===== config.mk =====
export PLATFORM = asap7
export DESIGN_NAME = fft_butterfly
export DESIGN_NICKNAME = d
export VERILOG_FILES = /design/src/rtl/fft_pkg.sv /design/src/rtl/bfly_cmul.sv /design/src/rtl/fft_butterfly.sv
export SDC_FILE = /design/constraint.sdc
export NUM_CORES = 1
export LEC_CHECK = 0
export BUFFER_PORTS_ARGS = -buffer_cell BUFx2_ASAP7_75t_R
export CAP_MARGIN = 20
export CORE_MARGIN = 2.5
export CORE_UTILIZATION = 45
export CORNER = BC
export DETAILED_ROUTE_END_ITERATION = 8
export GPL_TIMING_DRIVEN = 0
export SYNTH_ARGS = -nofsm -noshare
export SYNTH_HDL_FRONTEND = slang
export SYNTH_SLANG_ARGS = --single-unit

===== constraint.sdc =====
# times in ps, capacitances in fF
create_clock -name clk -period 1300 [get_ports clk]
set_input_delay 130 -clock clk [delete_from_list [all_inputs] [get_ports clk]]
set_output_delay 130 -clock clk [all_outputs]
set_load 2 [all_outputs]

===== src/rtl/fft_pkg.sv =====
// fft_pkg: shared widths, sample/twiddle types and output saturation for the FFT butterfly
package fft_pkg;
  localparam int DATA_W = 8;
  localparam int TW_W = 8;
  localparam int ADDR_W = 3;
  localparam int P_W = DATA_W + 2;
  localparam int S_W = DATA_W + 3;
  localparam int M_W = DATA_W + TW_W;
  typedef logic signed [DATA_W-1:0] data_t;
  typedef logic signed [TW_W-1:0] tw_t;
  typedef struct packed {
    data_t re;
    data_t im;
  } cplx_t;
  function automatic logic [DATA_W:0] sat_data(input logic signed [S_W-1:0] v);
    logic signed [S_W-1:0] mx, mn;
    mx = {{(S_W-DATA_W+1){1'b0}}, {(DATA_W-1){1'b1}}};
    mn = ~mx;
    return v > mx ? {1'b1, mx[DATA_W-1:0]} : v < mn ? {1'b1, mn[DATA_W-1:0]} : {1'b0, v[DATA_W-1:0]};
  endfunction
endpackage


===== src/rtl/bfly_cmul.sv =====
// bfly_cmul: two-register complex multiply B*W, products then floor-scaled sums
module bfly_cmul
  import fft_pkg::*;
(
  input  logic clk,
  input  logic rst_n,
  input  logic en,
  input  cplx_t b,
  input  tw_t w_re,
  input  tw_t w_im,
  output logic signed [P_W-1:0] p_re,
  output logic signed [P_W-1:0] p_im
);
  logic signed [M_W-1:0] rr, ii, ri, ir;
  logic signed [M_W:0] sr, si;
  assign sr = (M_W+1)'(rr) - (M_W+1)'(ii);
  assign si = (M_W+1)'(ri) + (M_W+1)'(ir);
  always_ff @(posedge clk)
    if (!rst_n) begin
      rr <= '0;
      ii <= '0;
      ri <= '0;
      ir <= '0;
      p_re <= '0;
      p_im <= '0;
    end else if (en) begin
      rr <= M_W'(b.re) * M_W'(w_re);
      ii <= M_W'(b.im) * M_W'(w_im);
      ri <= M_W'(b.re) * M_W'(w_im);
      ir <= M_W'(b.im) * M_W'(w_re);
      p_re <= P_W'(sr >>> (TW_W - 1));
      p_im <= P_W'(si >>> (TW_W - 1));
    end
endmodule


===== src/rtl/fft_butterfly.sv =====
// fft_butterfly: radix-2 DIT butterfly behind a 1-cycle twiddle ROM; BFLY_ROUND_EN selects round-half-up final halving
module fft_butterfly
  import fft_pkg::*;
(
  input  logic clk,
  input  logic rst_n,
  input  logic in_valid,
  output logic in_ready,
  input  logic signed [DATA_W-1:0] in_a_re,
  input  logic signed [DATA_W-1:0] in_a_im,
  input  logic signed [DATA_W-1:0] in_b_re,
  input  logic signed [DATA_W-1:0] in_b_im,
  input  logic [ADDR_W-1:0] in_tw_idx,
  output logic [ADDR_W-1:0] tw_addr,
  input  logic signed [TW_W-1:0] tw_re,
  input  logic signed [TW_W-1:0] tw_im,
  output logic out_valid,
  input  logic out_ready,
  output logic signed [DATA_W-1:0] out_x_re,
  output logic signed [DATA_W-1:0] out_x_im,
  output logic signed [DATA_W-1:0] out_y_re,
  output logic signed [DATA_W-1:0] out_y_im,
  output logic out_sat
);
  logic adv, accept, v1, v2, v3;
  logic [ADDR_W-1:0] tw_addr_q;
  cplx_t a1, b1, a2, a3;
  logic signed [P_W-1:0] p_re, p_im;
  logic [DATA_W:0] xr, xi, yr, yi;
  function automatic logic signed [S_W-1:0] half(input logic signed [S_W-1:0] v);
`ifdef BFLY_ROUND_EN
    return (v + $signed({{(S_W-1){1'b0}}, 1'b1})) >>> 1;
`else
    return v >>> 1;
`endif
  endfunction
  assign adv = ~out_valid | out_ready;
  assign in_ready = adv;
  assign accept = in_valid & adv;
  assign tw_addr = accept ? in_tw_idx : tw_addr_q;
  assign xr = sat_data(half(S_W'(a3.re) + S_W'(p_re)));
  assign xi = sat_data(half(S_W'(a3.im) + S_W'(p_im)));
  assign yr = sat_data(half(S_W'(a3.re) - S_W'(p_re)));
  assign yi = sat_data(half(S_W'(a3.im) - S_W'(p_im)));
  bfly_cmul u_cmul (
    .clk(clk),
    .rst_n(rst_n),
    .en(adv),
    .b(b1),
    .w_re(tw_re),
    .w_im(tw_im),
    .p_re(p_re),
    .p_im(p_im)
  );
  always_ff @(posedge clk)
    if (!rst_n) begin
      tw_addr_q <= '0;
      {v1, v2, v3, out_valid, out_sat} <= '0;
      {a1, b1, a2, a3} <= '0;
      {out_x_re, out_x_im, out_y_re, out_y_im} <= '0;
    end else begin
      tw_addr_q <= tw_addr;
      if (accept) begin
        a1 <= {in_a_re, in_a_im};
        b1 <= {in_b_re, in_b_im};
      end
      if (adv) begin
        v1 <= in_valid;
        v2 <= v1;
        v3 <= v2;
        out_valid <= v3;
        a2 <= a1;
        a3 <= a2;
        out_x_re <= xr[DATA_W-1:0];
        out_x_im <= xi[DATA_W-1:0];
        out_y_re <= yr[DATA_W-1:0];
        out_y_im <= yi[DATA_W-1:0];
        out_sat <= xr[DATA_W] | xi[DATA_W] | yr[DATA_W] | yi[DATA_W];
      end
    end
endmodule


* After elaboration in Yosys (flattened, before gate mapping) *
Cells that the tools add are included.

word-level totals
  bits of input ports = 55
  register bits = 188
  output and inout bits = 38
  logic and storage cells = 57

operators by class
  order comparisons = 8
  multiply operators = 4
  add/subtract/negate cells = 6
  multiplexer cells = 9
  bitwise gates (word level) = 6

operator list
  cell                 number
  $mux 9               8
  $mul 8x8->16         4
  $gt 10x8->1 const B  4
  $lt 10x8->1 const B  4
  $add 8x10->11        2
  $sub 8x10->11        2
  $add 16x16->17       1
  $sub 16x16->17       1
  $or 1x1->1           4
  $mux 3               1
  $and 1x1->1          1
  $not 1->1            1

* Logic depth before layout (Yosys ltp) *
Gate-level depths: netlist (run 1).

  depth in word-level cells = 7
  mapped depth = 21

* Cells and area by module *
From an unflattened synthesis (run 1), not the netlist that was laid out.

second synthesis, totals
  cell total of the unflattened synthesis = 2384
  area, all modules = 285.126 um^2

by module, submodules not included
  module         cells each  sequential area each (um^2)  area an instance (um^2)  instances
  bfly_cmul      1684        24.494                       196.611                  1
  fft_butterfly  700         30.326                       88.515                   1

* Least setup slack after synthesis (run 1) *
No wires, ideal clock.

  kind = input-to-reg
  start = input port tw_re[0]
  end = register u_cmul.ir[13]
  slack = 679.0 ps
  arrival time = 605.8 ps
  data required time = 1284.8 ps
  stages on the path = 20
  library setup time = 15.2 ps
  cells stage by stage = BUFx2 > BUFx2 > BUFx2 > AND3x1 > FAx1 > XOR2x2 > FAx1 > OR3x1 > INVx1 > FAx1 > INVx1 > FAx1 > MAJx2 > MAJx2 > MAJx2 > MAJx2 > MAJx2 > MAJx2 > XNOR2x2 > OA211x2

between the ends
  word-level cells in the longest chain between the ends = 1

RTL lines
  element               RTL line             RTL
  from (decl)           fft_butterfly.sv:15  input logic signed [TW_W-1:0] tw_re,
  $mul 8x8->16          bfly_cmul.sv:30      ir <= M_W'(b.im) * M_W'(w_re);
  to (signal assigned)  bfly_cmul.sv:30
  to (decl)             bfly_cmul.sv:14      logic signed [M_W-1:0] rr, ii, ri, ir;

Every way passes these cells.
A chain may end at the register's enable or synchronous reset.

* Final worst setup path (run 1) *
Same ends and word-level chain as after synthesis.

==> flow_summary.toml, run 1 <==
[global_routing]
track_usage_pct = 9.66
grt_pass1_wl_um = 10400
grt-ovfl-total = 0
grt_max_degree = 17
grt_pass1_vias = 17700

[synth]
ys_warn_count = 1
synth_ff_type = "DFFHQNx1"
synth_area_um2 = 270
synth_async_sr_flop_share_pct = 0
syn-num-nets = 2491
synth_cells = 2222
synth_seq_cells = 188
avgSynthCellArea_um2 = 0.122
yosys-top-cells-area = "DFFHQNx1 (20%), FAx1 (16%), OA211x2 (9.8%)"
synth.distinct_cells = 49
ys_seq_area_share_pct = 20.3
yosys.area.top_type = "DFFHQNx1"
synthDominantCellAreaShare_pct = 20.3

[floorplan]
initial_core_util_pct = 46.0
std_cell_rows = 89
dieArea_um2 = 870
fp.dieW_um = 29.5
coreArea_um2 = 587
die_h_um = 29.5
io_pins = 93

[sta]
final.min_clock_period_ps = 630
final.period_utilization_pct = 48.4
setup_tns_ps = 0
maxSlewHeadroom_pct = 60.9
rsz0062_at_grt = "no"
fin_hold_ws_ps = 46.4
worst-slew-pin-transition_ps = 125
finalHoldViolCount = 0
drv_slew = 0
fmax_mhz = 1590
finalSetupViolCount = 0
finClkSkew_ps = 17.5

[final_layout]
drive_gt1_share_pct = 44.5
seqCellArea_um2 = 54.8
layout.nets = 2598
syn_to_final_growth_pct = 7.30
multiInputGateArea_um2 = 186
final_cell_mix = "INVx1 (393), OA211x2 (227), BUFx2 (215), FAx1 (214), DFFHQNx1 (188)"
insertedDiodeCount = 0
final_common_cell = "INVx1"
num-fill-cells = 3053
fin_area_um2 = 290

[clock_network]
clkTransAtPathRegs_ps = 12
cts_buffers = 17
cts_sinks = 188
cts.path.max_buffers = 2
post_cts_resized = 0
cts_root_buffer = "BUFx8"
htreeDepth = 4
holdBufCountCts = 0
post-cts-setup-buffer-count = 0
cts_tree = "done"
clock_latency_ps = 71

[routing]
ant_nets = 0
vias = 19200
drc = 0
drt_iter0_markers = 522
wl_m2_um = 2500
dr_wl_m3_um = 3640
dr.pass1.iters = 4
wl_m4_um = 649
drt_wl_total_um = 6960
routed_via_density = 7.64
wl_per_cell_um = 2.76

[flow_run]
maxCapViolCount = 0

[critical_path]
end_kind = "flip-flop"
arrival_ps = 674
crit_type = "primary input to flip-flop"
worstPathMaxFanout = 10
startpoint_type = "primary input"
required_ps = 1345
worst-r2r-cell-count = 17

[placed_design]
hpwl_um = 5700
dpl_cell_area_um2 = 282
routabilityCongestion = 0.611
numPortBuffers = 88

[pwr]
p_leak_nw = 207
vdd_drop_max_uv = 2310
finalPower_mw = 1.55
p_per_area_mw_per_mm2 = 5360

[outcome]
status = "finished, final reports clean"

[min_path]
hold_class = "flip-flop to flip-flop"
holdPathStages = 2
-- final timing paths --
kind / slack, ps / end / start
max: 670 / u_cmul.ir[13]$_SDFFE_PN0P_ / tw_re[0]
min: 46 / u_cmul.rr[15]$_SDFFE_PN0P_ / u_cmul.rr[15]$_SDFFE_PN0P_
max reg2reg: 688 / u_cmul.ri[15]$_SDFFE_PN0P_ / b1[14]$_SDFFE_PN0P_
min reg2reg: 46 / u_cmul.rr[15]$_SDFFE_PN0P_ / u_cmul.rr[15]$_SDFFE_PN0P_
-- synth_stat cells, drive strengths merged, types with 11 or more instances --
library cell / count
AND2: 179
AND3: 59
AO21: 81
AO22: 11
AOI211: 11
BUF: 146
DFFHQN: 188
FA: 214
INV: 396
MAJ: 71
NAND2: 179
NOR2: 67
OA21: 49
OA211: 227
OA22: 12
OAI21: 13
OR2: 51
OR3: 20
OR4: 11
XNOR2: 123
XOR2: 54
-- routing by layer --
metal | vias to the layer above | share of wire [%] | track usage [%]
M3 | 1066 | 52 | 21.2
M7 | - | 0 | 0
M6 | 0 | 0.043 | 0
M5 | 4 | 2.3 | 1.90
M1 | 6855 | - | -
M4 | 112 | 9.3 | 2.57
M2 | 11200 | 36 | 20.8
-- logic make-up after synthesis --
family | after synthesis | share of synthesized area [%]
xor+xnor | 177 | 10.6
buf+inv | 542 | 10.7
fa+ha+maj | 285 | 19.6
flops | 188 | 20.3
compound gates | 438 | 18.9
simple gates | 592 | 19.9
-- cell type report --
cell class,count,share of cell area (%)
inverter,396,5.99
sequential,188,18.9
timing repair buffer,88,2.21
multi-input combinational,1492,64.3
tap,178,1.79
buffer,146,3.96
clock buffer,23,2.38
clock inverter,8,0.418
-- state kept, by name, summed over array words and instances, names as in the netlist --
| name | flops |
|---|---|
| a3 | 16 |
| out_x_im | 8 |
| out_y_im | 8 |
| out_sat | 1 |
| out_y_re | 8 |
| v2 | 1 |
| tw_addr_q | 3 |
| v3 | 1 |
| u_cmul.p_re | 10 |
| u_cmul.ii | 16 |
| a2 | 16 |
| u_cmul.ri | 16 |
| u_cmul.ir | 16 |
| b1 | 16 |
| out_x_re | 8 |
| u_cmul.p_im | 10 |
| out_valid | 1 |
| v1 | 1 |
| a1 | 16 |
| u_cmul.rr | 16 |
-- critical path, cell delays in order --
cell and delay (ps):
BUFx2 18, BUFx2 25, BUFx2 28, BUFx2 31, AND3x1 27, FAx1 51, XOR2x2 35, FAx1 45
OR3x1 30, INVx1 12, FAx1 18, INVx1 14, FAx1 22, MAJx2 29, MAJx2 22, MAJx2 21
MAJx2 22, MAJx2 21, MAJx2 22, XNOR2x2 21, OA211x2 18
-- power breakdown --
group | total (mW) | internal (mW) | switching, mW
sequential | 0.359 | 0.316 | 0.0431
clock | 0.258 | 0.158 | 0.0992
combinational | 0.935 | 0.490 | 0.445
-- stage by stage --
stage,cells,setup WS [ps],util [%]
global route,2519,658,49.4
CTS,2519,676,49.4
detailed placement,2488,614,48.0
global placement,2488,613,48.0
finish,2519,670,49.4
floorplan,2222,679,-
Note: power is estimated with default switching activity, not from simulation.
==> inputs of run 2 (changes only) <==
==> constraint.sdc (replaced) <==
# times in ps, capacitances in fF
create_clock -name clk -period 590 [get_ports clk]
set_input_delay 59 -clock clk [delete_from_list [all_inputs] [get_ports clk]]
set_output_delay 59 -clock clk [all_outputs]
set_load 2 [all_outputs]
==> run 2 against run 1 <==
Hold slack worse by 40 ps. Register-to-register slack got worse by 670 ps. Via count increased by 0.73%.
==> flow_summary.toml, run 2 (synthesis results as in run 1) <==
[placed_design]
hpwl_um = 5700
numPortBuffers = 88
routabilityCongestion = 0.611

[critical_path]
crit_chain = "INVx1 > BUFx2 > AND2x2 > FAx1 > XOR2x2 > FAx1 > OR3x1 > INVx1 > FAx1 > INVx1 > FAx1 > MAJx2 > MAJx2 > MAJx2 > MAJx2 > MAJx2 > MAJx2 > XNOR2x2 > OA211x2"
critPathBufInv = 4
startpoint_type = "flip-flop"
required_ps = 637
cpMaxStageDelayCell = "DFFHQNx2"
end_kind = "flip-flop"
arrival_ps = 621
cp_top_family = "adder cells"
cp_common_cell = "MAJx2"
crit_type = "flip-flop to flip-flop"
max_stage_delay_ps = 58
worstPathMaxFanout = 10

[pwr]
p_switching_mw = 1.31
p_leak_nw = 210
power.share.clock_pct = 16.3
intPower_mw = 2.18
switching_share_pct = 37.6
comb_power_share_pct = 61.0
p_seq_share_pct = 22.7
vdd_drop_max_uv = 4910
p_per_area_mw_per_mm2 = 11900
finalPower_mw = 3.49

[flow_run]
maxCapViolCount = 0

[final_layout]
final_common_cell = "INVx1"
num-fill-cells = 3065
insertedDiodeCount = 0
layout.nets = 2630
syn_to_final_growth_pct = 8.38
final_cell_mix = "INVx1 (389), OA211x2 (227), BUFx2 (214), FAx1 (214), DFFHQNx1 (185)"
drive_gt1_share_pct = 45.5

[routing]
vias = 19400
dr.pass1.iters = 4
wl_per_cell_um = 2.74
drt_iter0_markers = 511
ant_nets = 0
drc = 0
drt_wl_total_um = 6990
routed_via_density = 7.60

[sta]
final.min_clock_period_ps = 574
drv_slew = 0
worst-slew-pin-transition_ps = 126
finClkSkew_ps = 19.1
final.period_utilization_pct = 97.3
fin_hold_ws_ps = 6.05
maxSlewHeadroom_pct = 60.7
finalSetupViolCount = 0
rsz0062_at_grt = "no"
finalHoldViolCount = 0
fmax_mhz = 1740

[floorplan]
die_h_um = 29.5
coreArea_um2 = 587
initial_core_util_pct = 46.0
std_cell_rows = 89
fp.dieW_um = 29.5
io_pins = 93
dieArea_um2 = 870

[clock_network]
htreeDepth = 4
cts_buffers = 17
cts_sinks = 188
cts_tree = "done"
clkTransAtPathRegs_ps = 14
clock_latency_ps = 73
cts_root_buffer = "BUFx8"
cts.path.max_buffers = 2

[global_routing]
grt_pass1_wl_um = 10400
grt-ovfl-total = 0
track_usage_pct = 9.68
grt_pass1_vias = 17800
grt_max_degree = 17

[outcome]
status = "finished, final reports clean"

[min_path]
hold_class = "primary input to flip-flop"
==> run 2: cell count changes in the layout (fill, tap and decap cells not counted) <==
cell / change
INVx2: +4
DFFHQNx1: -3
DFFHQNx2: +3
BUFx3: +33
INVx1: -4
BUFx2: -1
==> run 2: worst paths after layout <==
kind,end,start,slack [ps],cells after the start
setup / recovery,u_cmul.ir[13]$_SDFFE_PN0P_,b1[0]$_SDFFE_PN0P_,16,19
hold reg to reg,u_cmul.rr[15]$_SDFFE_PN0P_,u_cmul.rr[15]$_SDFFE_PN0P_,46,2
hold / removal,b1[13]$_SDFFE_PN0P_,in_b_re[5],6,2
setup reg to reg,u_cmul.ir[13]$_SDFFE_PN0P_,b1[0]$_SDFFE_PN0P_,16,19
==> run 2: through the flow <==
step | setup slack [ps] | std cells | cell area, µm² | TNS, ps | utilization [%]
final | 16.1 | 2551 | 293 | 0 | 49.9
after global placement | -25.7 | 2488 | 282 | -73.5 | 48.0
after global routing | 0.494 | 2551 | 293 | 0 | 49.9
after floorplan | 40.0 | 2222 | 270 | 0 | -
after CTS | 1.80 | 2525 | 290 | 0 | 49.5
after detailed placement | -25.3 | 2488 | 282 | -92.3 | 48.0
==> run 2: repair_timing <==
item                                    4_1_cts  5_1_grt
setup buffers                                 6       26
pin swaps                                     3       16
endpoints found under the setup margin        2       10
hold buffers                                  0        0
gates resized for setup                       1        7
==> run 2: power groups by stage <==
| stage | combinational [mW] | sequential, mW | clock (mW) |
|---|---|---|---|
| 3_3_place_gp | 2.05 | 0.806 | 0 |
| 5_1_grt | 2.22 | 0.799 | 0.585 |
| 2_1_floorplan | 1.82 | 0.796 | 0 |
| 4_1_cts | 2.09 | 0.793 | 0.567 |
| 6_report | 2.13 | 0.792 | 0.568 |
| 3_5_place_dp | 2.07 | 0.807 | 0 |
==> run 2: cell type report <==
| cell class | instances | area, µm² | share of cell area, % |
|---|---|---|---|
| sequential | 188 | 54.9 | 18.8 |
| multi-input combinational | 1492 | 186 | 63.7 |
| clock inverter | 8 | 1.21 | 0.414 |
| buffer | 146 | 11.5 | 3.93 |
| tap | 178 | 5.19 | 1.77 |
| timing repair buffer | 120 | 9.21 | 3.15 |
| clock buffer | 23 | 6.88 | 2.35 |
| inverter | 396 | 17.4 | 5.95 |
==> run 2: layer usage <==
layer	vias to the layer above	wire [µm]	GRT usage, %
M5	0	153	1.90
M6	0	0	0
M3	1108	3680	21.3
M7	-	0	0
M4	119	655	2.57
M1	6918	-	-
M2	11200	2500	20.8
